**src/rtl/bin_bcd_conv.sv**
```systemverilog
// bin_bcd_conv -- sequential binary-to-BCD converter (shift-and-add-3),
// one input bit consumed every two clocks (ADJ then SHIFT).
//
// Ports:
//   clk    system clock, all state on rising edge
//   rst_n  asynchronous active-low reset
//   gen    start request, sampled only while idle
//   bin    binary value, captured on the accepting edge
//   busy   high while a conversion is in progress
//   done   one-cycle pulse when bcd/blank/ovf have been updated
//   bcd    result digits, digit i at [4i+3:4i], digit 0 least significant
//   blank  bit i set: digit i is a suppressed leading zero (bit 0 never set)
//   ovf    last converted value did not fit in DIGITS digits (bcd saturated)

// Per-digit add-3 correction applied before every shift.
module bin_bcd_digit_adj (
  input  logic [3:0] din,
  output logic [3:0] dout
);
  assign dout = (din >= 4'd5) ? din + 4'd3 : din;
endmodule

module bin_bcd_conv #(
  parameter int BIN_W  = 17,
  parameter int DIGITS = 6
) (
  input  logic                  clk,
  input  logic                  rst_n,
  input  logic                  gen,
  input  logic [BIN_W-1:0]      bin,
  output logic                  busy,
  output logic                  done,
  output logic [4*DIGITS-1:0]   bcd,
  output logic [DIGITS-1:0]     blank,
  output logic                  ovf
);

  localparam int BW = 4 * DIGITS;
  localparam int CW = $clog2(BIN_W + 1);
  // Reset shows a single "0": every digit blanked except the units digit.
  localparam logic [DIGITS-1:0] BLANK_RST = ~DIGITS'(1);

  typedef enum logic [1:0] {IDLE, ADJ, SHIFT, FINISH} state_t;

  state_t            state, state_nxt;
  logic [BW-1:0]     work, work_adj, res;
  logic [BIN_W-1:0]  shreg;
  logic [CW-1:0]     cnt;
  logic              sticky;
  logic [DIGITS-1:0] blank_nxt;
  logic              allz;

  genvar g;
  generate
    for (g = 0; g < DIGITS; g++) begin : g_dig
      bin_bcd_digit_adj u_adj (
        .din  (work[4*g +: 4]),
        .dout (work_adj[4*g +: 4])
      );
    end
  endgenerate

  always_ff @(posedge clk or negedge rst_n) begin
    if (!rst_n) state <= IDLE;
    else        state <= state_nxt;
  end

  always_comb begin
    state_nxt = state;
    case (state)
      IDLE:    if (gen) state_nxt = ADJ;
      ADJ:     state_nxt = SHIFT;
      SHIFT:   state_nxt = (cnt == CW'(1)) ? FINISH : ADJ;
      FINISH:  state_nxt = IDLE;
      default: state_nxt = IDLE;
    endcase
  end

  // Saturate to all nines once any bit has fallen off the top digit.
  assign res = sticky ? {DIGITS{4'd9}} : work;

  // Walk from the top digit down; a digit is blank while everything above
  // and including it is zero. Units digit is always shown.
  always_comb begin
    blank_nxt = '0;
    allz      = 1'b1;
    for (int i = DIGITS - 1; i >= 1; i--) begin
      allz         = allz & (res[4*i +: 4] == 4'd0);
      blank_nxt[i] = allz;
    end
  end

  always_ff @(posedge clk or negedge rst_n) begin
    if (!rst_n) begin
      work   <= '0;
      shreg  <= '0;
      cnt    <= '0;
      sticky <= 1'b0;
      bcd    <= '0;
      blank  <= BLANK_RST;
      ovf    <= 1'b0;
      done   <= 1'b0;
    end else begin
      done <= (state == FINISH);
      case (state)
        IDLE: if (gen) begin
          shreg  <= bin;
          work   <= '0;
          sticky <= 1'b0;
          cnt    <= CW'(BIN_W);
        end
        ADJ: work <= work_adj;
        SHIFT: begin
          work   <= {work[BW-2:0], shreg[BIN_W-1]};
          shreg  <= {shreg[BIN_W-2:0], 1'b0};
          sticky <= sticky | work[BW-1];
          cnt    <= cnt - CW'(1);
        end
        FINISH: begin
          bcd   <= res;
          blank <= blank_nxt;
          ovf   <= sticky;
        end
        default: ;
      endcase
    end
  end

  assign busy = (state != IDLE);

endmodule
```
**config.mk**
```make
export PLATFORM = asap7
export DESIGN_NAME = bin_bcd_conv
export DESIGN_NICKNAME = d
export VERILOG_FILES = /design/src/rtl/bin_bcd_conv.sv
export SDC_FILE = /design/constraint.sdc
export NUM_CORES = 1
export LEC_CHECK = 0
export BUFFER_PORTS_ARGS = -buffer_cell BUFx2_ASAP7_75t_R
export CELL_PAD_IN_SITES_DETAIL_PLACEMENT = 1
export CELL_PAD_IN_SITES_GLOBAL_PLACEMENT = 1
export CORE_MARGIN = 2.5
export CORE_UTILIZATION = 44
export CORNER = WC
export CTS_BUF_LIST = BUFx4_ASAP7_75t_R BUFx8_ASAP7_75t_R
export DETAILED_ROUTE_END_ITERATION = 16
export GPL_ROUTABILITY_DRIVEN = 1
export GPL_TIMING_DRIVEN = 1
export MAX_ROUTING_LAYER = M5
export PLACE_DENSITY_LB_ADDON = 0.1
export SYNTH_ARGS = -nofsm -noshare
export SYNTH_HDL_FRONTEND = slang
export SYNTH_HIERARCHICAL = 1
export SYNTH_MINIMUM_KEEP_SIZE = 0
export SYNTH_SLANG_ARGS = --single-unit
export TNS_END_PERCENT = 10
```
**constraint.sdc**
```tcl
# times in ps, capacitances in fF
create_clock -name clk -period 350 [get_ports clk]
set_input_delay 35 -clock clk [delete_from_list [all_inputs] [get_ports clk]]
set_output_delay 35 -clock clk [all_outputs]
set_load 2 [all_outputs]
```
### Yosys cells after proc, flatten, opt, wreduce, memory -nomap -nowiden

Cells that the tools add are included.

| word-level totals | value |
|---|---|
| bits in registers | 80 |
| latch bits | 0 |
| memory bits (writable) | 0 |
| bits in read-only memories | 0 |
| input port bits | 20 |
| output and inout bits | 33 |
| word-level logic and storage cells | 77 |
| memories | 0 |

| cells by class | value |
|---|---|
| add/subtract/negate cells | 7 |
| multiply operators | 0 |
| divide/modulo/power cells | 0 |
| order comparisons | 6 |
| equality and inequality tests | 11 |
| shift-type cells | 0 |
| muxes and demuxes | 18 |
| bitwise operators | 5 |
| reductions and logical operators | 16 |

Operators with widths:

| kind | count |
|---|---|
| case mux 24 bit (3 select lines) | 1 |
| 2-to-1 mux 24 bit | 2 |
| case mux 17 bit (2 select lines) | 1 |
| adder 4 x 2 -> 4 bit, second input constant | 6 |
| >= comparator 4 x 3 -> 1 bit, second input constant | 6 |
| 2-to-1 mux 4 bit | 6 |
| zero test 4 bit | 5 |
| AND reduction 3 bit | 6 |
| 2-to-1 mux 17 bit | 1 |
| inequality test 2 x 1 -> 1 bit, second input constant | 6 |
| case mux 5 bit (2 select lines) | 1 |
| case mux 2 bit (4 select lines) | 1 |
| == test 5 x 1 -> 1 bit, second input constant | 1 |
| 2-to-1 mux 5 bit | 1 |
| subtractor 5 x 1 -> 5 bit, second input constant | 1 |
| AND 1 bit | 4 |
| == test 2 bit, second input constant | 2 |
| 2-to-1 mux 2 bit | 2 |
| nonzero test 2 bit | 2 |
| nonzero test 3 bit | 1 |
| == test 2 x 1 -> 1 bit, second input constant | 1 |
| zero test 2 bit | 1 |
| inequality test 2 bit, second input constant | 1 |
| case mux 1 bit (2 select lines) | 1 |
| 3 further kinds | 3 |

### Depth between registers and ports, before layout

Gate-level depths: netlist of the first run.

| logic depth | value |
|---|---|
| depth in word-level cells | 6 |
| gate-level depth with buffers | 7 |
| gate-level depth less buffers | 7 |

### Cells and area by module

Netlist of the first run, hierarchy kept.

By module, submodules not included:

| module | times used | cells an instance | area an instance (um^2) | sequential area each (um^2) |
|---|---|---|---|---|
| bin_bcd_conv | 1 | 397 | 57.591 | 30.326 |
| bin_bcd_digit_adj | 6 | 13 | 1.283 | 0.000 |

### Worst setup path after synthesis of the first run

No wires, ideal clock.

| path | value |
|---|---|
| path kind | flip-flop to flip-flop |
| from | register state[0] |
| to | register blank[1] |
| library setup time | 33.0 ps |
| data arrival time | 349.1 ps |
| setup slack | -32.0 ps |
| cell stages (with the launch flop) | 7 |
| path buffers | 1 |
| clock period less this slack | 382.0 ps |
| cell sequence | DFFASRHQNx1 -> OR2x2 -> INVx1 -> AND3x1 -> AND4x1 -> AO32x1 -> BUFx3 |

| on the way | value |
|---|---|
| word-level cells in the longest chain between the ends | 1 |

Ends and longest elaborated chain:

| item | line | RTL |
|---|---|---|
| start, declared | 45 | `state_t state, state_nxt;` |
| start signal, assigned | 65 | `else state <= state_nxt;` |
| == test 2 bit | 105 | `case (state)` |
| end signal, assigned | 121 | `blank <= blank_nxt;` |
| end, declared | 34 | `output logic [DIGITS-1:0] blank,` |

No other way between the ends.
A chain may end at the register's enable or synchronous reset.

### Worst setup path in the final report of the first run

Ends and elaborated chain as after synthesis.

==> flow_metrics.env, run 1 <==
export IMPL_ys_seq_area_frac=0.464
export IMPL_layout_commonest_cell="BUFx2"
export IMPL_antenna_cells=0
export IMPL_num_rows=44
export IMPL_dpl_hpwl_um=1120
export IMPL_postPlaceCellArea_sq_um=78.0
export IMPL_cts_buffers=9
export IMPL_start_util=0.454
export IMPL_grt_max_degree=44
export IMPL_wl_um=1560
export IMPL_ant_nets=0
export IMPL_num_vias=5129
export IMPL_r2r_start="state[0]"
export IMPL_ys_types=27
export IMPL_grt_use_total=0.0829
export IMPL_syn_cell_area_sq_um=65.3
export IMPL_power_density_mw_per_mm2=15000
export IMPL_die_height_um=17.2
export IMPL_setup_viol=40
export IMPL_drt_first_pass_iters=4
export IMPL_core_sq_um=144
export IMPL_required_ps=415
export IMPL_reg2reg_slack_ps=-22
export IMPL_fin_area_sq_um=83.2
export IMPL_hold_viol_final=0
export IMPL_cts_tree="built"
export IMPL_drv_cap=0
export IMPL_synth_cells=475
export IMPL_syn_area_per_cell_sq_um=0.137
export IMPL_critPathMaxFanout=3
export IMPL_clock_fmax_mhz=2690
export IMPL_worst_slew_pin_slew_ps=171
export IMPL_grt_pass1_wl_um=2510
export IMPL_slew_headroom=0.466
export IMPL_clockRootBuffer="BUFx4"
export IMPL_io_buffer_count=51
export IMPL_drtIter0Drc=159
export IMPL_rr_endpoint="blank[1]"
export IMPL_finalPower_mw=1.25
export IMPL_yosysWarnings=38
export IMPL_cp_start_kind="flop"
export IMPL_fin_crit_sh=1.06
export IMPL_layout_common_cells="108 x BUFx2, 82 x INVx1, 80 x DFFASRHQNx1, 80 x TIEHIx1, 42 x AOI21x1"
export IMPL_nets=699
export IMPL_outcome="complete, but fails checks"
export IMPL_h_tree_depth=3
export IMPL_routedWlPerCell_um=2.02
export IMPL_grt_setup_unrepaired="yes"
export IMPL_worst_setup_path_end_kind="flop"
export IMPL_slew_viol_final=0
export IMPL_drive_above_1_share=0.389
export IMPL_pin_count=53
export IMPL_leakage_nw=868
export IMPL_clock_skew_ps=7.03
export IMPL_grt_pass1_vias=5008
export IMPL_die_w_um=17.2
export IMPL_critPathKind="flop to flop"
export IMPL_violations="negative setup slack"
export IMPL_period_needed_ps=372
export IMPL_clk_path_buf_depth=2
export IMPL_reg2reg_depth=6
export IMPL_worstPathArrival_ps=437
export IMPL_drcViolationCount=0
export IMPL_worstHoldPathType="input port to async pin"
export IMPL_die_area_sq_um=295
export IMPL_synth_seq_cells=80
export IMPL_clk_pin_slew_worst_paths_ps=36
export IMPL_clk_latency_ps=94
export IMPL_gr_total_overflow=0
export IMPL_fin_ws_ps=-22.1
export IMPL_clock_sinks=80
export IMPL_ir_drop_mv=3.77
export IMPL_gp_congestion=0.590
export IMPL_syn2layout_area_growth_pct=27.5
export IMPL_vias_per_cell=6.65
critical path: stages (launching register included):
cell	delay, ps
DFFASRHQNx1	111
BUFx3	43
OR2x6	46
INVx3	18
AND3x1	41
AND4x1	46
AO32x1	37
cells by family (layout without fill, tap and decap cells):
group,count (synthesis),in the layout,synth area share
and+or+nand+nor,97,97,0.132
AOI/OAI and AO/OA,161,161,0.285
other,2,81,0.00134
xor gates and xnor gates,6,6,0.0147
DFF,80,80,0.464
buffers and inverters,129,258,0.103
per-layer routing:
metal	global-route usage	wire length, um	up-vias
M2	0.133	582	2924
M5	0.0187	43	0
M4	0.0181	109	44
M6	-	0	0
M7	-	0	-
M1	-	-	1948
M3	0.137	818	213
how the worst max path moves through the flow:
stage	start	end	cells after the start
finish	state[0]	blank[1]	6
global route	state[1]	shreg[12]	6
CTS	state[0]	blank[1]	6
detailed placement	state[0]	sticky	5
global placement	state[0]	sticky	5
floorplan	state[0]	blank[1]	6
metrics by stage:
| stage | utilization | hold slack (ps) | setup TNS, ps | instances | worst slack [ps] |
|---|---|---|---|---|---|
| floorplan | - | -7.84 | -147 | 554 | -23.9 |
| global placement | 0.543 | 82.7 | -47.6 | 725 | -7.72 |
| detailed placement | 0.543 | 84.1 | -280 | 725 | -17.0 |
| CTS | 0.574 | 15.8 | -121 | 771 | -8.00 |
| global route | 0.579 | 13.2 | -604 | 771 | -25.8 |
| finish | 0.579 | 17.0 | -259 | 771 | -22.1 |
registers in the layout, summed over array words and instances, names as in the netlist:
signal,count
bcd,24
blank,5
cnt,5
done,1
ovf,1
shreg,17
state,2
sticky,1
work,24
cells in the mapped netlist, drive strengths merged:
cell type / n / area [sq um]
TIEHI: 1 / 0.0437
AOI22: 1 / 0.146
BUF: 29 / 2.19
OR2: 1 / 0.0875
AO222: 16 / 2.80
NAND2: 3 / 0.262
AND2: 12 / 1.05
OAI22: 1 / 0.146
OAI21: 8 / 0.933
AOI21: 42 / 4.90
OA21: 12 / 1.22
DFFASRHQN: 80 / 30.3
AND4: 5 / 0.510
AO21: 40 / 3.59
XOR2: 6 / 0.962
AND3: 28 / 2.45
AO32: 1 / 0.117
INV: 100 / 4.51
TIELO: 1 / 0.0437
NOR2: 20 / 1.75
AO22: 4 / 0.525
OA211: 36 / 4.20
OR3: 25 / 2.19
AND5: 3 / 0.350
power by group:
| group | internal [mW] | total, mW | switching, mW |
|---|---|---|---|
| combinational | 0.365 | 0.744 | 0.378 |
| clock | 0.0574 | 0.129 | 0.0716 |
| sequential | 0.321 | 0.377 | 0.0566 |
timing repair:
item / in CTS / in global routing
setup buffers: 8 / 0
hold buffers: 19 / 0
pin swaps: 16 / 20
cloned: 4 / 0
hold endpoints to repair: 59 / 0
resized for setup: 32 / 18
setup endpoints to repair: 48 / 64
area by class of cell:
class,count,area (sq um)
clock buffer,12,1.37
clock inverter,3,0.204
fill,1078,60.5
inverter,100,4.68
multi-input combinational,264,28.4
sequential,80,30.3
tap,88,2.57
tie,81,3.54
timing repair buffer,140,11.9
timing repair inverter,3,0.175
Power figures use the tool's default switching activity.
==> inputs of run 2 (changes only) <==
--- a/config.mk
+++ b/config.mk
@@ -9,7 +9,7 @@
 export CELL_PAD_IN_SITES_DETAIL_PLACEMENT = 1
 export CELL_PAD_IN_SITES_GLOBAL_PLACEMENT = 1
 export CORE_MARGIN = 2.5
-export CORE_UTILIZATION = 44
+export CORE_UTILIZATION = 45
 export CORNER = WC
 export CTS_BUF_LIST = BUFx4_ASAP7_75t_R BUFx8_ASAP7_75t_R
 export DETAILED_ROUTE_END_ITERATION = 16
==> constraint.sdc (replaced) <==
# times in ps, capacitances in fF
create_clock -name clk -period 460 [get_ports clk]
set_input_delay 46 -clock clk [delete_from_list [all_inputs] [get_ports clk]]
set_output_delay 46 -clock clk [all_outputs]
set_load 2 [all_outputs]
==> run 2 against run 1 <==
  * The run now ends clean
  * Critical path depth shrank 1
  * Maximum frequency shrank 9.1%
  * Via count shrank 6.1%
  * Die area shrank 1.6%
  * Sequential cell count is the same
  * Register-to-register slack gained 73 ps
  * Final cell count shrank 8.3%
  * Routed wire length shrank 7.3%
  * Non-clock buffer count shrank 60
  * Design area shrank 7.6%
  * First-iteration DRC count shrank 49%
  * Critical path type unchanged
  * Critical endpoint is now work[20]
  * Highest routed layer unchanged
==> flow_metrics.env, run 2 (synthesis gave the netlist of run 1 again) <==
export IMPL_outcome="finished, final reports clean"
export IMPL_internal_power_mw=0.506
export IMPL_num_rows=43
export IMPL_sw_frac_of_total=0.417
export IMPL_drv_cap=0
export IMPL_worstHoldPathType="input port to async pin"
export IMPL_utilization=0.552
export IMPL_switchingPower_mw=0.362
export IMPL_vias_per_cell=6.81
export IMPL_dpl_hpwl_um=1020
export IMPL_clk_pin_slew_worst_paths_ps=37
export IMPL_crit_slowest_cell="DFFASRHQNx1"
export IMPL_worstPathArrival_ps=498
export IMPL_clk_latency_ps=95
export IMPL_p_seq_frac=0.340
export IMPL_drive_above_1_share=0.312
export IMPL_dp_slack_ps=2.92
export IMPL_grt_pass1_vias=4635
export IMPL_clock_sinks=80
export IMPL_power_density_mw_per_mm2=11300
export IMPL_worst_slew_pin_slew_ps=215
export IMPL_cp_start_kind="flop"
export IMPL_io_buffer_count=51
export IMPL_grt_pass1_wl_um=2300
export IMPL_syn2layout_area_growth_pct=17.8
export IMPL_clk_path_buf_depth=2
export IMPL_critPathMaxStageDelay_ps=125
export IMPL_slew_headroom=0.327
export IMPL_layout_common_cells="91 x INVx1, 80 x DFFASRHQNx1, 80 x TIEHIx1, 73 x BUFx2, 42 x AOI21x1"
export IMPL_hold_slack_ps=4.66
export IMPL_clockPowerShare=0.120
export IMPL_routedWlPerCell_um=2.04
export IMPL_num_vias=4818
export IMPL_grt_max_degree=53
export IMPL_ant_nets=0
export IMPL_die_height_um=17.0
export IMPL_slew_viol_final=0
export IMPL_cts_tree="built"
export IMPL_reg_largest_list="bcd (24), work (24), shreg (17)"
export IMPL_drt_first_pass_iters=4
export IMPL_wl_um=1440
export IMPL_grt_setup_unrepaired="no"
export IMPL_drtIter0Drc=81
export IMPL_fin_ws_ps=50.7
export IMPL_grt_use_total=0.0797
export IMPL_clock_skew_ps=5.66
export IMPL_fin_area_sq_um=76.9
export IMPL_drcViolationCount=0
export IMPL_pwr_share_comb=0.541
export IMPL_antenna_cells=0
export IMPL_cts_buffers=9
export IMPL_setup_viol=0
export IMPL_layout_commonest_cell="INVx1"
export IMPL_pin_count=53
export IMPL_cts_resized=0
export IMPL_leakage_nw=723
export IMPL_die_area_sq_um=291
export IMPL_nets=636
export IMPL_critPathKind="flop to flop"
export IMPL_clock_fmax_mhz=2440
export IMPL_hold_viol_final=0
export IMPL_period_needed_ps=409
export IMPL_die_w_um=17.0
export IMPL_fillers=1014
export IMPL_h_tree_depth=3
export IMPL_fin_crit_sh=0.890
export IMPL_core_sq_um=139
export IMPL_start_util=0.469
export IMPL_gr_total_overflow=0
export IMPL_postPlaceCellArea_sq_um=73.9
export IMPL_tns_ps=0
export IMPL_critPathMaxFanout=30
export IMPL_clockRootBuffer="BUFx4"
export IMPL_gp_congestion=0.586
export IMPL_required_ps=548
export IMPL_ir_drop_mv=3.62
export IMPL_worst_setup_path_end_kind="flop"
export IMPL_crit_chain="OR2x2, BUFx3, OAI21x1, BUFx6f, AO222x2"
[run 2: cell types whose count changed in the layout (fill, tap and decap cells not counted), sizes merged]
cell / delta
INV: -2
BUF: -60
[run 2: power by group through the flow]
stage	logic [mW]	clock network, mW	registers, mW
global route	0.499	0.111	0.300
floorplan	0.394	0	0.290
global placement	0.460	0	0.298
finish	0.469	0.104	0.295
detailed placement	0.469	0	0.299
CTS	0.473	0.106	0.295
[run 2: path summary, 6_finish.rpt]
kind                                 from   endpoint  slack (ps)  depth (start not counted)
worst min register to register  shreg[14]  shreg[14]          82                          1
min in group clk                  bin[14]  shreg[14]           7                          4
worst max-delay path             state[1]   work[20]          51                          5
max in group asynchronous           rst_n   shreg[7]         322                          3
worst max register to register   state[1]   work[20]          51                          5
worst min-delay path                rst_n    work[4]           5                          2
[run 2: timing repair]
item | in CTS | in global routing
hold buffers | 2 | 13
endpoints found under the setup margin | 2 | 0
hold endpoints to repair | 47 | 13
setup buffers | 1 | 0
[run 2: final cells by class]
class | instances | area (sq um) | area share
repair buffers | 80 | 6.07 | 0.0789
well taps | 86 | 2.51 | 0.0326
inverters | 100 | 4.51 | 0.0586
flip-flops and latches | 80 | 30.3 | 0.394
clock inverters | 4 | 0.321 | 0.00417
clock buffers | 12 | 1.44 | 0.0188
tie cells | 81 | 3.54 | 0.0461
multi-input cells | 264 | 28.2 | 0.367
[run 2: per-layer routing]
metal	vias to the layer above	GRT usage	wire [um]
M6	0	-	0
M4	44	0.0198	108
M5	0	0.0237	59
M7	-	-	0
M2	2726	0.128	538
M1	1823	-	-
M3	225	0.126	737
[run 2: per-stage QoR]
step                std cells  power [mW]
floorplan                 554       0.685
global placement          675       0.758
detailed placement        675       0.768
CTS                       694       0.874
global route              707       0.910
finish                    707       0.868
[run 2: critical path: cells and delay by family (launching register included)]
family / cells / cell delay, ps
AO/OA/AOI/OAI: 2 / 104
AND/OR/NAND/NOR: 1 / 53
flip-flops: 1 / 125
buffers and inverters: 2 / 117
